### src/rtl/fmul_mant_seq_mult.sv
`default_nettype none
// ============================================================================
// Module   : fmul_mant_seq_mult
// Purpose  : Sequential (shift-add, one multiplier bit per cycle) multiplier
//            for the 11-bit significands of two half-precision operands.
//            Produces the 22-bit unsigned significand product and a
//            normalisation flag for the downstream FP-multiply packing stage.
//            A zero operand (exponent and mantissa all zero) short-circuits
//            straight to a zero product without iterating.
// Ports    : clk, rst               - clock, synchronous active-high reset
//            in_valid / in_ready    - operand handshake (accept in IDLE only)
//            in_Exponent_1/2 [5:1]  - exponents, used for zero detection only
//            in_Mantissa_1/2 [10:1] - stored mantissas (hidden bit implied)
//            out_valid / out_ready  - product handshake (held in DONE)
//            out_Product [22:1]     - {1,M1} * {1,M2}
//            out_Norm               - out_Product MSB (shift right / exp+1)
//            busy                   - high while iterating
// Revision : 1.0 - initial release
// ============================================================================
module fmul_mant_seq_mult #(
    parameter int MANT_WIDTH = 10,
    parameter int ITERS      = 11
) (
    input  logic                    clk,
    input  logic                    rst,
    input  logic                    in_valid,
    output logic                    in_ready,
    input  logic [5:1]              in_Exponent_1,
    input  logic [5:1]              in_Exponent_2,
    input  logic [MANT_WIDTH:1]     in_Mantissa_1,
    input  logic [MANT_WIDTH:1]     in_Mantissa_2,
    output logic                    out_valid,
    input  logic                    out_ready,
    output logic [2*MANT_WIDTH+2:1] out_Product,
    output logic                    out_Norm,
    output logic                    busy
);

    localparam int SIG_W  = MANT_WIDTH + 1;
    localparam int PROD_W = 2 * SIG_W;
    localparam int CNT_W  = 4;

    typedef enum logic [1:0] {
        S_IDLE = 2'd0,
        S_BUSY = 2'd1,
        S_DONE = 2'd2
    } state_t;

    state_t              r_state;
    logic [SIG_W-1:0]    r_mcand;    // multiplicand A, fixed during the operation
    logic [SIG_W-1:0]    r_mplier;   // multiplier B, shifted right so bit 0 is current
    logic [PROD_W-1:0]   r_acc;
    logic [PROD_W-1:0]   r_product;
    logic [CNT_W-1:0]    r_cnt;

    logic                w_zero;
    logic [PROD_W-1:0]   w_partial;
    logic [PROD_W-1:0]   w_acc_next;
    logic                w_last;

    assign w_zero = ({in_Exponent_1, in_Mantissa_1} == '0) ||
                    ({in_Exponent_2, in_Mantissa_2} == '0);

    // Partial product A * 2^cnt when the current multiplier bit is set.
    // Max shift is 10, so the term always fits in 22 bits.
    assign w_partial  = r_mplier[0] ? ({{SIG_W{1'b0}}, r_mcand} << r_cnt) : '0;
    assign w_acc_next = r_acc + w_partial;
    assign w_last     = (r_cnt == CNT_W'(ITERS - 1));

    always_ff @(posedge clk) begin
        if (rst) begin
            r_state   <= S_IDLE;
            r_mcand   <= '0;
            r_mplier  <= '0;
            r_acc     <= '0;
            r_product <= '0;
            r_cnt     <= '0;
        end else begin
            case (r_state)
                S_IDLE: begin
                    if (in_valid) begin
                        r_mcand  <= {1'b1, in_Mantissa_1};
                        r_mplier <= {1'b1, in_Mantissa_2};
                        r_acc    <= '0;
                        r_cnt    <= '0;
                        if (w_zero) begin
                            r_product <= '0;
                            r_state   <= S_DONE;
                        end else begin
                            r_state   <= S_BUSY;
                        end
                    end
                end
                S_BUSY: begin
                    r_acc    <= w_acc_next;
                    r_mplier <= r_mplier >> 1;
                    if (w_last) begin
                        // Counter parks at its final value rather than wrapping past it.
                        r_product <= w_acc_next;
                        r_state   <= S_DONE;
                    end else begin
                        r_cnt <= r_cnt + 1'b1;
                    end
                end
                S_DONE: begin
                    if (out_ready) begin
                        r_state <= S_IDLE;
                    end
                end
                default: begin
                    r_state <= S_IDLE;
                end
            endcase
        end
    end

    assign in_ready    = (r_state == S_IDLE);
    assign out_valid   = (r_state == S_DONE);
    assign busy        = (r_state == S_BUSY);
    assign out_Product = r_product;
    assign out_Norm    = r_product[PROD_W-1];

endmodule
`default_nettype wire
### config.mk
export PLATFORM = ihp-sg13g2
export DESIGN_NAME = fmul_mant_seq_mult
export DESIGN_NICKNAME = d
export VERILOG_FILES = /design/src/rtl/fmul_mant_seq_mult.sv
export SDC_FILE = /design/constraint.sdc
export NUM_CORES = 1
export LEC_CHECK = 0
export BUFFER_PORTS_ARGS = -buffer_cell sg13g2_buf_2
export CORE_UTILIZATION = 59
export CTS_CLUSTER_SIZE = 4
export DETAILED_ROUTE_END_ITERATION = 6
export PLACE_DENSITY = 0.93
export SLEW_MARGIN = 15
export SYNTH_ARGS = -nofsm -noshare
export SYNTH_HDL_FRONTEND = slang
export SYNTH_SLANG_ARGS = --single-unit
### constraint.sdc
create_clock -name clk -period 3.62 [get_ports clk]
set_input_delay 0.724 -clock clk [delete_from_list [all_inputs] [get_ports clk]]
set_output_delay 0.724 -clock clk [all_outputs]
set_load 0.05 [all_outputs]
Word-level counts from Yosys, hierarchy flattened --
Index checks and enable logic that the tools add are counted.
Storage, ports and cells: flip-flop bits (word level) 72, input port bits 34
Operators by class: equal/unequal tests 8, muxes and demuxes 17, add/sub/neg operators 2, reductions and logical operators 10, shifts and indexed selects 1
Operators with widths (count):
- 22-bit 2-to-1 mux | 5
- 22-bit case mux with 2 select lines | 2
- 15-bit zero test | 2
- 22-bit adder | 1
- 11-bit case mux with 2 select lines | 1
- 11-bit by 4-bit left shift with 22-bit output | 1
- 11-bit 2-to-1 mux | 1
- 2-bit 2-to-1 mux | 4
- 4-bit 2-to-1 mux | 2
- 4-bit case mux with 2 select lines | 1
- 2-bit by 1-bit inequality test with 1-bit output, second input constant | 3
- 2-bit case mux with 3 select lines | 1
- 3-bit AND reduction | 2
- 4-bit by 1-bit adder with 4-bit output, second input constant | 1
- 4-bit == test, second input constant | 1
- 2-bit inequality test, second input constant | 2
- 2-bit AND reduction | 2
- 4-bit AND reduction | 1
- 2-bit by 1-bit == test with 1-bit output, second input constant | 1
- 2-bit == test, second input constant | 1
- 2-bit zero test | 1
- 2-bit nonzero test | 1
- 1-bit logical OR | 1

Longest topological paths before layout --
Gate-level depths: netlist (run 1).
depth in word-level cells 5, mapped depth 19, depth with buffers taken out 16

Worst setup path after synthesis (run 1) --
OpenSTA, ideal clock, no wires.
kind flip-flop to flip-flop, start register r_mcand[1], end register r_acc[20], path slack 1025 ps, data required time 3481 ps, buffers on the path 1, cell stages (with the launch flop) 18, arrival 2457 ps, setup time 139 ps, path through dfrbpq_1 > buf_16 > nor2b_2 > o21ai_1 > a221oi_1 > nor4_2 > nor4_2 > a21o_2 > nand4_1 > nand4_1 > nand3_1 > a221oi_1 > nor4_2 > o21ai_1 > a21o_1 > nand4_1 > or2_1 > a221oi_1
Between the ends: word-level cells in the longest chain between the ends 4
RTL lines:
- from (decl) | line 50 | logic [SIG_W-1:0] r_mcand;
- from (signal assigned) | line 82 | r_mcand <= {1'b1, in_Mantissa_1};
- 11-bit by 4-bit left shift with 22-bit output | line 66 | assign w_partial = r_mplier[0] ? ({{SIG_W{1'b0}}, r_mcand} << r_cnt) : '0;
- 22-bit 2-to-1 mux | line 66
- 22-bit adder | line 67 | assign w_acc_next = r_acc + w_partial;
- 22-bit case mux with 2 select lines | line 79 | case (r_state)
- to (signal assigned) | line 95 | r_acc <= w_acc_next;
- to (decl) | line 52 | logic [PROD_W-1:0] r_acc;
No other way between the ends. A chain may end at the register's enable or synchronous reset.

Worst setup path in the final report (run 1) --
start register r_cnt[0], end register r_acc[20]
Between the ends: word-level cells in the longest chain between the ends 4
RTL lines:
- from (decl) | line 54 | logic [CNT_W-1:0] r_cnt;
- from (signal assigned) | line 102 | r_cnt <= r_cnt + 1'b1;
- 11-bit by 4-bit left shift with 22-bit output | line 66
- 22-bit 2-to-1 mux | line 66
- 22-bit adder | line 67
- 22-bit case mux with 2 select lines | line 79
No other way between the ends.

==> impl_metrics.xml, run 1 <==
<?xml version="1.0" encoding="UTF-8"?>
<metrics>
  <group name="power">
    <metric name="net-switching-power" unit="W">0.000448</metric>
    <metric name="leakage" unit="nW">336</metric>
    <metric name="reg_power_frac" unit="">0.567</metric>
    <metric name="pwr_density_cell" unit="nW/um^2">191</metric>
    <metric name="power_frac_clock" unit="">0.281</metric>
    <metric name="internal_power" unit="W">0.00157</metric>
    <metric name="combinationalPowerShare" unit="">0.153</metric>
    <metric name="power.switching_fraction" unit="">0.222</metric>
    <metric name="total_power" unit="W">0.00202</metric>
    <metric name="irDropWorstVdd" unit="uV">5300</metric>
  </group>
  <group name="critical_path">
    <metric name="cp.required" unit="ns">3.81</metric>
    <metric name="worst-path-buf-inv" unit="">2</metric>
    <metric name="cp-start-kind" unit="">flip-flop</metric>
    <metric name="critPathArrivalTime" unit="ns">3.57</metric>
    <metric name="cp_max_fo" unit="">8</metric>
    <metric name="slowest_delay" unit="ns">0.26</metric>
    <metric name="path_common_cell" unit="">sg13g2_nand4_1</metric>
    <metric name="worst_path_dominant_cell_family" unit="">compound AO/OA/AOI/OAI gates</metric>
    <metric name="critical_path.reg2reg.startpoint" unit="">r_cnt[0]</metric>
    <metric name="timing.critical_path.cells" unit="">buf_1 &gt; buf_2 &gt; nor2b_1 &gt; a22oi_1 &gt; o21ai_1 &gt; nand3_1 &gt; nand3b_1 &gt; a21o_2 &gt; nand4_1 &gt; nand4_1 &gt; nand3_1 &gt; a221oi_1 &gt; nor4_2 &gt; o21ai_1 &gt; a21o_1 &gt; nand4_1 &gt; or2_1 &gt; a221oi_1</metric>
    <metric name="critPathSlowestCell" unit="">sg13g2_o21ai_1</metric>
    <metric name="timing.critical_path.from" unit="">r_cnt[0]</metric>
    <metric name="timing.setup.critical_path_class" unit="">flip-flop to flip-flop</metric>
    <metric name="critPathCaptureType" unit="">flip-flop</metric>
  </group>
  <group name="timing">
    <metric name="maxSlewHeadroom" unit="">0.883</metric>
    <metric name="timing.final.crit_period" unit="ns">3.39</metric>
    <metric name="worstMarginPinSlew" unit="ns">0.293</metric>
    <metric name="hold_viol_final" unit="">0</metric>
    <metric name="fin_crit_sh" unit="">0.936</metric>
    <metric name="timing.final.max_slew_violations" unit="">0</metric>
    <metric name="setup_total_negative_slack" unit="ns">0</metric>
    <metric name="setup_viol" unit="">0</metric>
    <metric name="rsz0062_at_grt" unit="">no</metric>
    <metric name="drv_fanout" unit="">1</metric>
    <metric name="achievable-frequency" unit="GHz">0.295</metric>
    <metric name="clock_skew" unit="ns">0.0103</metric>
    <metric name="final.setup.worst_slack" unit="ns">0.232</metric>
  </group>
  <group name="detailed_routing">
    <metric name="drt-wirelength-per-cell" unit="um">22.4</metric>
    <metric name="viasPerCell" unit="">6.17</metric>
    <metric name="drt_wl_total" unit="um">18300</metric>
    <metric name="antenna_violating_nets_post_route" unit="">0</metric>
    <metric name="drc" unit="">0</metric>
    <metric name="num_vias" unit="">5041</metric>
    <metric name="detail_route.iter0.violations" unit="">400</metric>
    <metric name="drt_pre_antenna_iters" unit="">5</metric>
  </group>
  <group name="finish">
    <metric name="num-fill-cells" unit="">709</metric>
    <metric name="multiInputGateArea" unit="um^2">5100</metric>
    <metric name="final_cells" unit="">817</metric>
    <metric name="highest_count_cells_in_the_layout_ignoring_fill_and_taps" unit="">sg13g2_nand2_1 (101), sg13g2_nor2_1 (85), sg13g2_a21oi_1 (81), sg13g2_dfrbpq_1 (72), sg13g2_tiehi (72)</metric>
    <metric name="regArea" unit="um^2">3530</metric>
    <metric name="ratio_of_cells_with_drive_above_1_in_the_final_layout" unit="">0.106</metric>
    <metric name="antenna-diode-count" unit="">0</metric>
    <metric name="finish.net_count" unit="">845</metric>
    <metric name="layout_commonest_cell" unit="">sg13g2_nand2_1</metric>
    <metric name="syn_to_final_growth" unit="%">15.2</metric>
  </group>
  <group name="die">
    <metric name="placeableCoreArea" unit="um^2">15000</metric>
    <metric name="die_area" unit="um^2">25500</metric>
    <metric name="io-pin-count" unit="">60</metric>
    <metric name="fp.dieH" unit="um">160</metric>
    <metric name="floorplan.die.width" unit="um">160</metric>
    <metric name="starting_density_of_the_core" unit="">0.610</metric>
    <metric name="tap_cells" unit="">0</metric>
    <metric name="row_count" unit="">32</metric>
  </group>
  <group name="synthesis">
    <metric name="syn_inst" unit="">661</metric>
    <metric name="ys_ff_latch" unit="">72</metric>
    <metric name="syn-cell-area" unit="um^2">9170</metric>
    <metric name="yosysSeqAreaShare" unit="">0.385</metric>
    <metric name="ys_warn_count" unit="">1</metric>
    <metric name="synth_top_cell_area_share" unit="">0.385</metric>
    <metric name="syn_avg_cell_area" unit="um^2">13.9</metric>
    <metric name="netlist.top_cell.by_area" unit="">sg13g2_dfrbpq_1</metric>
    <metric name="synth_top_flop_cell" unit="">sg13g2_dfrbpq_1</metric>
    <metric name="yosys-top-cells-area" unit="">sg13g2_dfrbpq_1 (38%), sg13g2_a21oi_1 (8.0%), sg13g2_nand2_1 (8.0%)</metric>
    <metric name="netlist-cell-type-count" unit="">36</metric>
  </group>
  <group name="placement">
    <metric name="place.port_buffers" unit="">59</metric>
    <metric name="place.detailed.instances" unit="">792</metric>
    <metric name="detailedPlacementHpwl" unit="um">14700</metric>
    <metric name="place_congestion" unit="">0.524</metric>
    <metric name="detailedPlace.worstSlack" unit="ns">0.414</metric>
  </group>
  <group name="cts">
    <metric name="cts_buffer_depth" unit="">2</metric>
    <metric name="cts_setup_buffers" unit="">0</metric>
    <metric name="cts_tree" unit="">done</metric>
    <metric name="cts-buffers-inserted" unit="">17</metric>
    <metric name="path_clk_slew" unit="ns">0.04</metric>
    <metric name="cts_hold_buf" unit="">0</metric>
    <metric name="clock_sinks" unit="">72</metric>
    <metric name="cts-root-buf" unit="">sg13g2_buf_4</metric>
    <metric name="cts_resized" unit="">0</metric>
    <metric name="worstSkewPairLatency" unit="ns">0.34</metric>
    <metric name="htree_num_levels" unit="">4</metric>
  </group>
  <group name="global_route">
    <metric name="globalRoute.totalOverflow" unit="">0</metric>
    <metric name="vias_in_the_first_global_route" unit="">4782</metric>
    <metric name="groute.usage.overall" unit="">0.0978</metric>
    <metric name="globalRoutemetal4Util" unit="">0.000533</metric>
    <metric name="global_route_wire_length_before_repair" unit="um">29300</metric>
    <metric name="global_route.usage.metal2" unit="">0.263</metric>
    <metric name="antenna_found_initial" unit="">0</metric>
    <metric name="grt.metal3_usage" unit="">0.142</metric>
    <metric name="grt_start_max_net_pins" unit="">17</metric>
    <metric name="gr-max-usage-layer" unit="">Metal2</metric>
  </group>
  <group name="outcome">
    <metric name="status" unit="">complete, but fails checks</metric>
    <metric name="failing_checks" unit="">fanout limit</metric>
  </group>
  <group name="min_path">
    <metric name="hold_start" unit="">out_Product[20]</metric>
    <metric name="worst_hold_path_type" unit="">flip-flop to flip-flop</metric>
  </group>
  <group name="job">
    <metric name="max_cap_violations" unit="">0</metric>
  </group>
</metrics>
-- kinds of logic (layout without fill, tap and decap cells) --
group                  count (synthesis)  after routing  share of synthesized area
AND/OR/NAND/NOR                      322            322                      0.296
AO/OA/AOI/OAI                        146            146                      0.155
flip-flops                            72             72                      0.385
buffers and inverters                 66            151                     0.0588
XOR/XNOR                              33             33                     0.0522
multiplexers                          21             21                     0.0524
other                                  1             72                   0.000791
-- area by class of cell --
type | count | share of cell area
Multi-Input combinational cell | 522 | 0.482
Sequential cell | 72 | 0.334
Timing Repair Buffer | 104 | 0.0817
Tie cell | 72 | 0.0494
Clock buffer | 17 | 0.0371
Inverter | 22 | 0.0115
Clock inverter | 8 | 0.00412
-- per-stage QoR --
stage                     instance area [um^2]   util  hold WS (ns)
final                                    10600  0.703         0.302
after CTS                                10600  0.703         0.304
after detailed placement                 10100  0.674         0.295
after global routing                     10600  0.703         0.319
after floorplan                           9690      -         0.278
after global placement                   10100  0.674         0.289
-- flip-flops by register name, summed over array words and instances (netlist names) --
signal	flops
r_state	2
r_mcand	11
r_acc	22
r_mplier	11
r_cnt	4
out_Product	22
-- power groups by stage --
| stage | Clock (W) | Combinational, W | Sequential [W] |
|---|---|---|---|
| after floorplan | 0 | 0.000230 | 0.00115 |
| after global placement | 0 | 0.000287 | 0.00115 |
| after detailed placement | 0 | 0.000300 | 0.00115 |
| after CTS | 0.000576 | 0.000302 | 0.00114 |
| after global routing | 0.000611 | 0.000338 | 0.00115 |
| final | 0.000567 | 0.000308 | 0.00114 |
-- worst paths after layout --
| kind | slack, ns | end | depth (start not counted) |
|---|---|---|---|
| min reg2reg | 0.30 | out_Product[20] | 2 |
| max reg2reg | 0.23 | r_acc[20] | 18 |
| min | 0.30 | out_Product[20] | 2 |
| max | 0.23 | r_acc[20] | 18 |
-- metal layers --
| metal | wire [um] | part of all wire |
|---|---|---|
| Metal2 | 9660 | 0.53 |
| Metal3 | 7560 | 0.41 |
| Metal4 | 1080 | 0.059 |
| Metal5 | 35 | 0.0019 |
-- cell usage after synthesis, types with 10 or more instances --
cell type,instances
sg13g2_o21ai_1,28
sg13g2_mux2_1,16
sg13g2_buf_1,36
sg13g2_nor3_1,17
sg13g2_dfrbpq_1,72
sg13g2_nor2b_1,23
sg13g2_nand2_1,101
sg13g2_nand2b_1,16
sg13g2_inv_1,21
sg13g2_a21oi_1,81
sg13g2_xnor2_1,25
sg13g2_nor2_1,85
sg13g2_nand3_1,21
sg13g2_and2_1,13
sg13g2_nand4_1,10
sg13g2_a22oi_1,25
-- tightest hold or removal path, stage by stage (launching register included) --
cell and delay, ns:
sg13g2_dfrbpq_1 0.18, sg13g2_nand2_1 0.04, sg13g2_a21oi_1 0.05
(Power assumes the default switching activity.)
==> run 2, diff against run 1 <==
--- a/config.mk
+++ b/config.mk
@@ -5,11 +5,12 @@
 export SDC_FILE = /design/constraint.sdc
 export NUM_CORES = 1
 export LEC_CHECK = 0
+export ABC_AREA = 1
 export BUFFER_PORTS_ARGS = -buffer_cell sg13g2_buf_2
 export CORE_UTILIZATION = 59
 export CTS_CLUSTER_SIZE = 4
 export DETAILED_ROUTE_END_ITERATION = 6
-export PLACE_DENSITY = 0.93
+export PLACE_DENSITY = 0.94
 export SLEW_MARGIN = 15
 export SYNTH_ARGS = -nofsm -noshare
 export SYNTH_HDL_FRONTEND = slang
==> run 2 against run 1 <==
Against the previous run:
- via count down 6.8%
- cell count fell by 3.5%
- die area shrank 8.0%
- largest power group unchanged
- core utilization is 2.5 points higher
- largest cell class unchanged
- clock skew decreased by 0.0030 ns
- hold slack improved by 0.0072 ns
- design area down 8.1%
- total power up 20%
- global-route usage up 0.13 points
- synthesized cell count down 5.1%
- combinational power rose by 82%
- critical path type unchanged
- the run still ends with fanout limit unresolved
==> impl_metrics.xml, run 2 <==
<?xml version="1.0" encoding="UTF-8"?>
<metrics>
  <group name="outcome">
    <metric name="status" unit="">complete, but fails checks</metric>
    <metric name="failing_checks" unit="">fanout limit</metric>
  </group>
  <group name="cts">
    <metric name="cts_tree" unit="">done</metric>
    <metric name="cts_setup_buffers" unit="">0</metric>
    <metric name="cts_hold_buf" unit="">0</metric>
    <metric name="worstSkewPairLatency" unit="ns">0.34</metric>
    <metric name="cts_buffer_depth" unit="">2</metric>
    <metric name="htree_num_levels" unit="">4</metric>
    <metric name="clock_sinks" unit="">72</metric>
    <metric name="path_clk_slew" unit="ns">0.04</metric>
    <metric name="cts-buffers-inserted" unit="">17</metric>
    <metric name="cts-root-buf" unit="">sg13g2_buf_4</metric>
    <metric name="cts_resized" unit="">0</metric>
  </group>
  <group name="synthesis">
    <metric name="ys_warn_count" unit="">1</metric>
    <metric name="netlist-cell-type-count" unit="">28</metric>
    <metric name="syn_avg_cell_area" unit="um^2">13.1</metric>
    <metric name="synth.cells.most_frequent" unit="">sg13g2_a21oi_1 (113), sg13g2_nand2_1 (107), sg13g2_o21ai_1 (75)</metric>
    <metric name="syn_inst" unit="">627</metric>
    <metric name="syn-cell-area" unit="um^2">8230</metric>
    <metric name="synth_top_flop_cell" unit="">sg13g2_dfrbpq_1</metric>
    <metric name="yosysSeqAreaShare" unit="">0.428</metric>
    <metric name="ys_ff_latch" unit="">72</metric>
    <metric name="synth_top_cell_area_share" unit="">0.428</metric>
    <metric name="netlist.top_cell.by_area" unit="">sg13g2_dfrbpq_1</metric>
    <metric name="yosysMostFrequentCell" unit="">sg13g2_a21oi_1</metric>
    <metric name="yosys-top-cells-area" unit="">sg13g2_dfrbpq_1 (43%), sg13g2_a21oi_1 (12%), sg13g2_nand2_1 (9.4%)</metric>
  </group>
  <group name="power">
    <metric name="power_frac_clock" unit="">0.232</metric>
    <metric name="combinationalPowerShare" unit="">0.233</metric>
    <metric name="pwr_density_cell" unit="nW/um^2">249</metric>
    <metric name="leakage" unit="nW">275</metric>
    <metric name="irDropWorstVdd" unit="uV">2910</metric>
    <metric name="net-switching-power" unit="W">0.000670</metric>
    <metric name="power.switching_fraction" unit="">0.278</metric>
    <metric name="internal_power" unit="W">0.00174</metric>
    <metric name="reg_power_frac" unit="">0.535</metric>
  </group>
  <group name="timing">
    <metric name="hold_viol_final" unit="">0</metric>
    <metric name="fin_crit_sh" unit="">0.813</metric>
    <metric name="final.setup.worst_slack" unit="ns">0.677</metric>
    <metric name="maxSlewHeadroom" unit="">0.862</metric>
    <metric name="setup_total_negative_slack" unit="ns">0</metric>
    <metric name="hold_ws" unit="ns">0.309</metric>
    <metric name="clock_skew" unit="ns">0.00734</metric>
    <metric name="worstMarginPinSlew" unit="ns">0.345</metric>
    <metric name="rsz0062_at_grt" unit="">no</metric>
    <metric name="timing.final.crit_period" unit="ns">2.94</metric>
    <metric name="achievable-frequency" unit="GHz">0.340</metric>
    <metric name="drv_fanout" unit="">1</metric>
    <metric name="timing.final.max_slew_violations" unit="">0</metric>
    <metric name="setup_viol" unit="">0</metric>
  </group>
  <group name="critical_path">
    <metric name="cp-start-kind" unit="">flip-flop</metric>
    <metric name="rr_worst_depth" unit="">30</metric>
    <metric name="critPathCaptureType" unit="">flip-flop</metric>
    <metric name="path_common_cell" unit="">sg13g2_nand2_2</metric>
    <metric name="cp_max_fo" unit="">8</metric>
    <metric name="critPathArrivalTime" unit="ns">3.15</metric>
    <metric name="critPathSlowestCell" unit="">sg13g2_dfrbpq_1</metric>
    <metric name="cp.required" unit="ns">3.83</metric>
    <metric name="cp.depth" unit="">30</metric>
    <metric name="worst_path_dominant_cell_family" unit="">simple AND/OR/NAND/NOR gates</metric>
    <metric name="slowest_delay" unit="ns">0.28</metric>
    <metric name="timing.setup.critical_path_class" unit="">flip-flop to flip-flop</metric>
    <metric name="critical_path.reg2reg.startpoint" unit="">r_cnt[0]</metric>
    <metric name="timing.critical_path.from" unit="">r_cnt[0]</metric>
    <metric name="worst-path-buf-inv" unit="">2</metric>
  </group>
  <group name="detailed_routing">
    <metric name="viasPerCell" unit="">5.96</metric>
    <metric name="num_vias" unit="">4699</metric>
    <metric name="drt_pre_antenna_iters" unit="">5</metric>
    <metric name="drt_wl_total" unit="um">16600</metric>
    <metric name="antenna_violating_nets_post_route" unit="">0</metric>
    <metric name="drt-wirelength-per-cell" unit="um">21.0</metric>
    <metric name="detail_route.iter0.violations" unit="">413</metric>
    <metric name="drc" unit="">0</metric>
  </group>
  <group name="placement">
    <metric name="detailedPlace.worstSlack" unit="ns">0.796</metric>
    <metric name="place.port_buffers" unit="">59</metric>
    <metric name="detailedPlacementHpwl" unit="um">13300</metric>
    <metric name="place_congestion" unit="">0.531</metric>
  </group>
  <group name="global_route">
    <metric name="globalRoutemetal4Util" unit="">0.00234</metric>
    <metric name="globalRoute.totalOverflow" unit="">0</metric>
    <metric name="antenna_found_initial" unit="">0</metric>
    <metric name="global_route.usage.metal2" unit="">0.270</metric>
    <metric name="grt_start_max_net_pins" unit="">17</metric>
    <metric name="vias_in_the_first_global_route" unit="">4469</metric>
    <metric name="global_route_wire_length_before_repair" unit="um">27300</metric>
    <metric name="gr-max-usage-layer" unit="">Metal2</metric>
    <metric name="groute.usage.overall" unit="">0.0991</metric>
    <metric name="grt.metal3_usage" unit="">0.140</metric>
  </group>
  <group name="die">
    <metric name="starting_density_of_the_core" unit="">0.617</metric>
    <metric name="row_count" unit="">30</metric>
    <metric name="io-pin-count" unit="">60</metric>
    <metric name="placeableCoreArea" unit="um^2">13300</metric>
    <metric name="fp.dieH" unit="um">153</metric>
    <metric name="die_area" unit="um^2">23500</metric>
    <metric name="floorplan.die.width" unit="um">153</metric>
    <metric name="tap_cells" unit="">0</metric>
  </group>
  <group name="min_path">
    <metric name="worst_hold_path_type" unit="">flip-flop to flip-flop</metric>
    <metric name="worst_hold_path.num_cells" unit="">2</metric>
    <metric name="hold_start" unit="">r_mcand[9]</metric>
  </group>
  <group name="finish">
    <metric name="antenna-diode-count" unit="">0</metric>
    <metric name="ratio_of_cells_with_drive_above_1_in_the_final_layout" unit="">0.128</metric>
    <metric name="finish.net_count" unit="">816</metric>
    <metric name="layout_commonest_cell" unit="">sg13g2_a21oi_1</metric>
    <metric name="syn_to_final_growth" unit="%">17.9</metric>
    <metric name="highest_count_cells_in_the_layout_ignoring_fill_and_taps" unit="">sg13g2_a21oi_1 (113), sg13g2_nand2_1 (107), sg13g2_o21ai_1 (75), sg13g2_dfrbpq_1 (72), sg13g2_tiehi (72)</metric>
  </group>
  <group name="job">
    <metric name="max_cap_violations" unit="">0</metric>
  </group>
</metrics>
[run 2: cell types whose count changed in the layout (fill, tap and decap cells not counted), sizes merged, moves of 15 or more]
| cell | delta |
|---|---|
| o21ai | +47 |
| nand2 | +23 |
| mux2 | -16 |
| xnor2 | -23 |
| a21oi | +32 |
| nand3 | +15 |
| a22oi | -24 |
| inv | +33 |
| nor2 | -53 |
[run 2: power by group through the flow]
stage | sequential (W) | combinational (W) | clock, W
finish | 0.00129 | 0.000562 | 0.000561
global route | 0.00130 | 0.000619 | 0.000605
CTS | 0.00129 | 0.000555 | 0.000572
detailed placement | 0.00130 | 0.000552 | 0
global placement | 0.00130 | 0.000530 | 0
floorplan | 0.00137 | 0.000319 | 0
[run 2: final timing paths]
check	endpoint	slack, ns
max	out_Product[20]	0.68
min	r_mcand[9]	0.31
max reg2reg	out_Product[20]	0.68
min reg2reg	r_mcand[9]	0.31
[run 2: layout make-up]
cell class / instances / area [um^2]
Tie cell: 72 / 523
Fill cell: 657 / 3630
Sequential cell: 72 / 3530
Timing Repair Buffer: 100 / 833
Clock buffer: 17 / 392
Multi-Input combinational cell: 464 / 4060
Clock inverter: 8 / 43.5
Inverter: 55 / 327
[run 2: kinds of logic (layout without fill, tap and decap cells)]
| logic type | after synthesis | count (layout) | share of synthesized area |
|---|---|---|---|
| and+or+nand+nor | 270 | 270 | 0.277 |
| xor gates and xnor gates | 4 | 4 | 0.00705 |
| buffers and inverters | 90 | 180 | 0.0771 |
| other | 1 | 72 | 0.000881 |
| AOI/OAI and AO/OA | 190 | 190 | 0.210 |
| DFF | 72 | 72 | 0.428 |
[run 2: worst reg2reg max path, delay by kind of cell, from the launching register on]
family | cells | stage delay, ns
AOI/OAI and AO/OA | 3 | 0.32
buffers and inverters | 2 | 0.40
DFF | 1 | 0.28
and+or+nand+nor | 25 | 1.83
[run 2: layer usage]
layer	wire (um)	vias up
Metal1	-	2388
Metal2	8860	2088
Metal3	6630	221
Metal4	1070	2
Metal5	1	-
[run 2: per-stage QoR]
stage	utilization	cell area, um^2	total power [W]	instances
after floorplan	-	8750	0.00169	698
final	0.728	9710	0.00241	788
after global placement	0.695	9270	0.00183	763
after detailed placement	0.695	9270	0.00185	763
after CTS	0.728	9710	0.00242	788
after global routing	0.728	9710	0.00253	788
==> run 3, diff against run 2 <==
--- a/config.mk
+++ b/config.mk
@@ -7,10 +7,10 @@
 export LEC_CHECK = 0
 export ABC_AREA = 1
 export BUFFER_PORTS_ARGS = -buffer_cell sg13g2_buf_2
-export CORE_UTILIZATION = 59
+export CORE_UTILIZATION = 53
 export CTS_CLUSTER_SIZE = 4
 export DETAILED_ROUTE_END_ITERATION = 6
-export PLACE_DENSITY = 0.94
+export PLACE_DENSITY = 0.9
 export SLEW_MARGIN = 15
 export SYNTH_ARGS = -nofsm -noshare
 export SYNTH_HDL_FRONTEND = slang
==> constraint.sdc (replaced) <==
create_clock -name clk -period 2.5 [get_ports clk]
set_input_delay 0.5 -clock clk [delete_from_list [all_inputs] [get_ports clk]]
set_output_delay 0.5 -clock clk [all_outputs]
set_load 0.05 [all_outputs]
==> run 3 against run 2 <==
Against the previous run:
- the run ends with fanout limit, setup timing unresolved
- sequential cell count unchanged
- critical path depth shrank 1
- design area is 3.4% higher
- clock power increased by 45%
- core utilization fell by 6.0 points
- non-clock buffer count increased by 29
- critical path type unchanged
- critical endpoint is now r_acc[21]
- largest cell class unchanged
==> impl_metrics.xml, run 3 (synthesis results as in run 2) <==
<?xml version="1.0" encoding="UTF-8"?>
<metrics>
  <group name="power">
    <metric name="internal_power" unit="W">0.00256</metric>
    <metric name="leakage" unit="nW">363</metric>
    <metric name="combinationalPowerShare" unit="">0.243</metric>
    <metric name="reg_power_frac" unit="">0.528</metric>
    <metric name="irDropWorstVdd" unit="uV">6230</metric>
    <metric name="pwr_density_cell" unit="nW/um^2">353</metric>
    <metric name="net-switching-power" unit="W">0.000990</metric>
    <metric name="power_frac_clock" unit="">0.229</metric>
    <metric name="power.switching_fraction" unit="">0.279</metric>
  </group>
  <group name="timing">
    <metric name="drv_fanout" unit="">1</metric>
    <metric name="hold_viol_final" unit="">0</metric>
    <metric name="hold_ws" unit="ns">0.312</metric>
    <metric name="timing.final.crit_period" unit="ns">2.51</metric>
    <metric name="achievable-frequency" unit="GHz">0.398</metric>
    <metric name="rsz0062_at_grt" unit="">yes</metric>
    <metric name="maxSlewHeadroom" unit="">0.858</metric>
    <metric name="clock_skew" unit="ns">0.00620</metric>
    <metric name="timing.final.max_slew_violations" unit="">0</metric>
    <metric name="final.setup.worst_slack" unit="ns">-0.0107</metric>
    <metric name="setup_viol" unit="">2</metric>
    <metric name="worstMarginPinSlew" unit="ns">0.355</metric>
    <metric name="fin_crit_sh" unit="">1.00</metric>
  </group>
  <group name="global_route">
    <metric name="gr-max-usage-layer" unit="">Metal2</metric>
    <metric name="antenna_found_initial" unit="">0</metric>
    <metric name="global_route.usage.metal2" unit="">0.240</metric>
    <metric name="global_route_wire_length_before_repair" unit="um">26400</metric>
    <metric name="grt.metal3_usage" unit="">0.122</metric>
    <metric name="globalRoute.totalOverflow" unit="">0</metric>
    <metric name="groute.usage.overall" unit="">0.0874</metric>
    <metric name="globalRoutemetal4Util" unit="">0.00195</metric>
    <metric name="vias_in_the_first_global_route" unit="">4353</metric>
    <metric name="grt_start_max_net_pins" unit="">17</metric>
  </group>
  <group name="critical_path">
    <metric name="critPathCaptureType" unit="">flip-flop</metric>
    <metric name="timing.setup.critical_path_class" unit="">flip-flop to flip-flop</metric>
    <metric name="cp.required" unit="ns">2.71</metric>
    <metric name="slowest_delay" unit="ns">0.23</metric>
    <metric name="cp_max_fo" unit="">6</metric>
    <metric name="cp-start-kind" unit="">flip-flop</metric>
    <metric name="critPathArrivalTime" unit="ns">2.72</metric>
    <metric name="path_common_cell" unit="">sg13g2_nand2_2</metric>
    <metric name="critPathSlowestCell" unit="">sg13g2_dfrbpq_2</metric>
  </group>
  <group name="die">
    <metric name="tap_cells" unit="">0</metric>
    <metric name="io-pin-count" unit="">60</metric>
    <metric name="fp.dieH" unit="um">160</metric>
    <metric name="floorplan.die.width" unit="um">160</metric>
    <metric name="die_area" unit="um^2">25500</metric>
    <metric name="placeableCoreArea" unit="um^2">15000</metric>
    <metric name="row_count" unit="">32</metric>
    <metric name="starting_density_of_the_core" unit="">0.548</metric>
  </group>
  <group name="detailed_routing">
    <metric name="num_vias" unit="">4788</metric>
    <metric name="antenna_violating_nets_post_route" unit="">0</metric>
    <metric name="drc" unit="">0</metric>
    <metric name="viasPerCell" unit="">5.86</metric>
    <metric name="detail_route.iter0.violations" unit="">363</metric>
    <metric name="drt-wirelength-per-cell" unit="um">20.6</metric>
    <metric name="drt_wl_total" unit="um">16800</metric>
    <metric name="drt_pre_antenna_iters" unit="">5</metric>
  </group>
  <group name="cts">
    <metric name="htree_num_levels" unit="">4</metric>
    <metric name="worstSkewPairLatency" unit="ns">0.34</metric>
    <metric name="cts_buffer_depth" unit="">2</metric>
    <metric name="path_clk_slew" unit="ns">0.04</metric>
    <metric name="cts-buffers-inserted" unit="">17</metric>
    <metric name="cts_hold_buf" unit="">0</metric>
    <metric name="cts_tree" unit="">done</metric>
    <metric name="clock_sinks" unit="">72</metric>
    <metric name="cts-root-buf" unit="">sg13g2_buf_4</metric>
  </group>
  <group name="finish">
    <metric name="highest_count_cells_in_the_layout_ignoring_fill_and_taps" unit="">sg13g2_a21oi_1 (108), sg13g2_nand2_1 (99), sg13g2_o21ai_1 (75), sg13g2_tiehi (72), sg13g2_dfrbpq_1 (69)</metric>
    <metric name="syn_to_final_growth" unit="%">21.9</metric>
    <metric name="layout_commonest_cell" unit="">sg13g2_a21oi_1</metric>
    <metric name="ratio_of_cells_with_drive_above_1_in_the_final_layout" unit="">0.157</metric>
    <metric name="utilization" unit="">0.668</metric>
    <metric name="finish.net_count" unit="">845</metric>
    <metric name="antenna-diode-count" unit="">0</metric>
  </group>
  <group name="placement">
    <metric name="detailedPlacementHpwl" unit="um">13100</metric>
    <metric name="detailedPlace.worstSlack" unit="ns">-0.0813</metric>
    <metric name="place.port_buffers" unit="">59</metric>
    <metric name="place_congestion" unit="">0.529</metric>
  </group>
  <group name="outcome">
    <metric name="failing_checks" unit="">fanout limit, setup timing</metric>
    <metric name="status" unit="">complete, but fails checks</metric>
  </group>
  <group name="job">
    <metric name="max_cap_violations" unit="">0</metric>
  </group>
  <group name="min_path">
    <metric name="worst_hold_path_type" unit="">flip-flop to flip-flop</metric>
  </group>
</metrics>
==> run 3: changes by cell type in the layout (fill, tap and decap cells not counted), sizes merged <==
cell | previous run | this run
buf | 117 | 146
==> run 3: stage by stage <==
step / std cells / setup TNS [ns] / instance area (um^2) / total power (W)
after global routing: 817 / -2.35 / 10000 / 0.00370
after detailed placement: 768 / -0.281 / 9320 / 0.00269
after global placement: 768 / 0 / 9320 / 0.00266
after CTS: 796 / 0 / 9780 / 0.00350
final: 817 / -0.0116 / 10000 / 0.00355
after floorplan: 698 / 0 / 8750 / 0.00245
==> run 3: power groups by stage <==
stage	sequential [W]	clock, W	combinational [W]
2_1_floorplan	0.00199	0	0.000462
3_3_place_gp	0.00188	0	0.000784
3_5_place_dp	0.00189	0	0.000806
4_1_cts	0.00187	0.000822	0.000811
5_1_grt	0.00189	0.000872	0.000942
6_report	0.00187	0.000812	0.000860
==> run 3: cell type report <==
class	count	area, um^2
Multi-Input combinational cell	464	4130
Tie cell	72	523
Timing Repair Buffer	129	1090
Sequential cell	72	3530
Fill cell	766	5000
Clock inverter	8	43.5
Clock buffer	17	392
Inverter	55	332
==> run 3: worst max-delay path: cells and delay by family, from the launching register on <==
kind                   cells  cell delay (ns)
AND/OR/NAND/NOR           25             1.77
flip-flops                 1             0.23
XOR/XNOR                   1             0.16
buffers and inverters      2             0.15
AO/OA/AOI/OAI              1             0.09
==> run 3: timing repair <==
action | in CTS | in global routing
endpoints found under the setup margin | 9 | 15
pin swaps | 2 | 16
gates resized for setup | 4 | 23
setup buffers | 3 | 21
==> run 3: path summary, 6_finish.rpt <==
| kind | from | endpoint | slack (ns) | cells after the start |
|---|---|---|---|---|
| hold reg to reg | r_acc[0] | r_acc[0] | 0.31 | 2 |
| hold / removal | r_acc[0] | r_acc[0] | 0.31 | 2 |
| setup reg to reg | r_cnt[0] | r_acc[21] | -0.01 | 29 |
| setup / recovery | r_cnt[0] | r_acc[21] | -0.01 | 29 |
==> run 3: metal layers <==
metal	wire length, um	part of all wire
Metal2	9070	0.54
Metal5	0	0
Metal3	6630	0.39
Metal4	1100	0.065
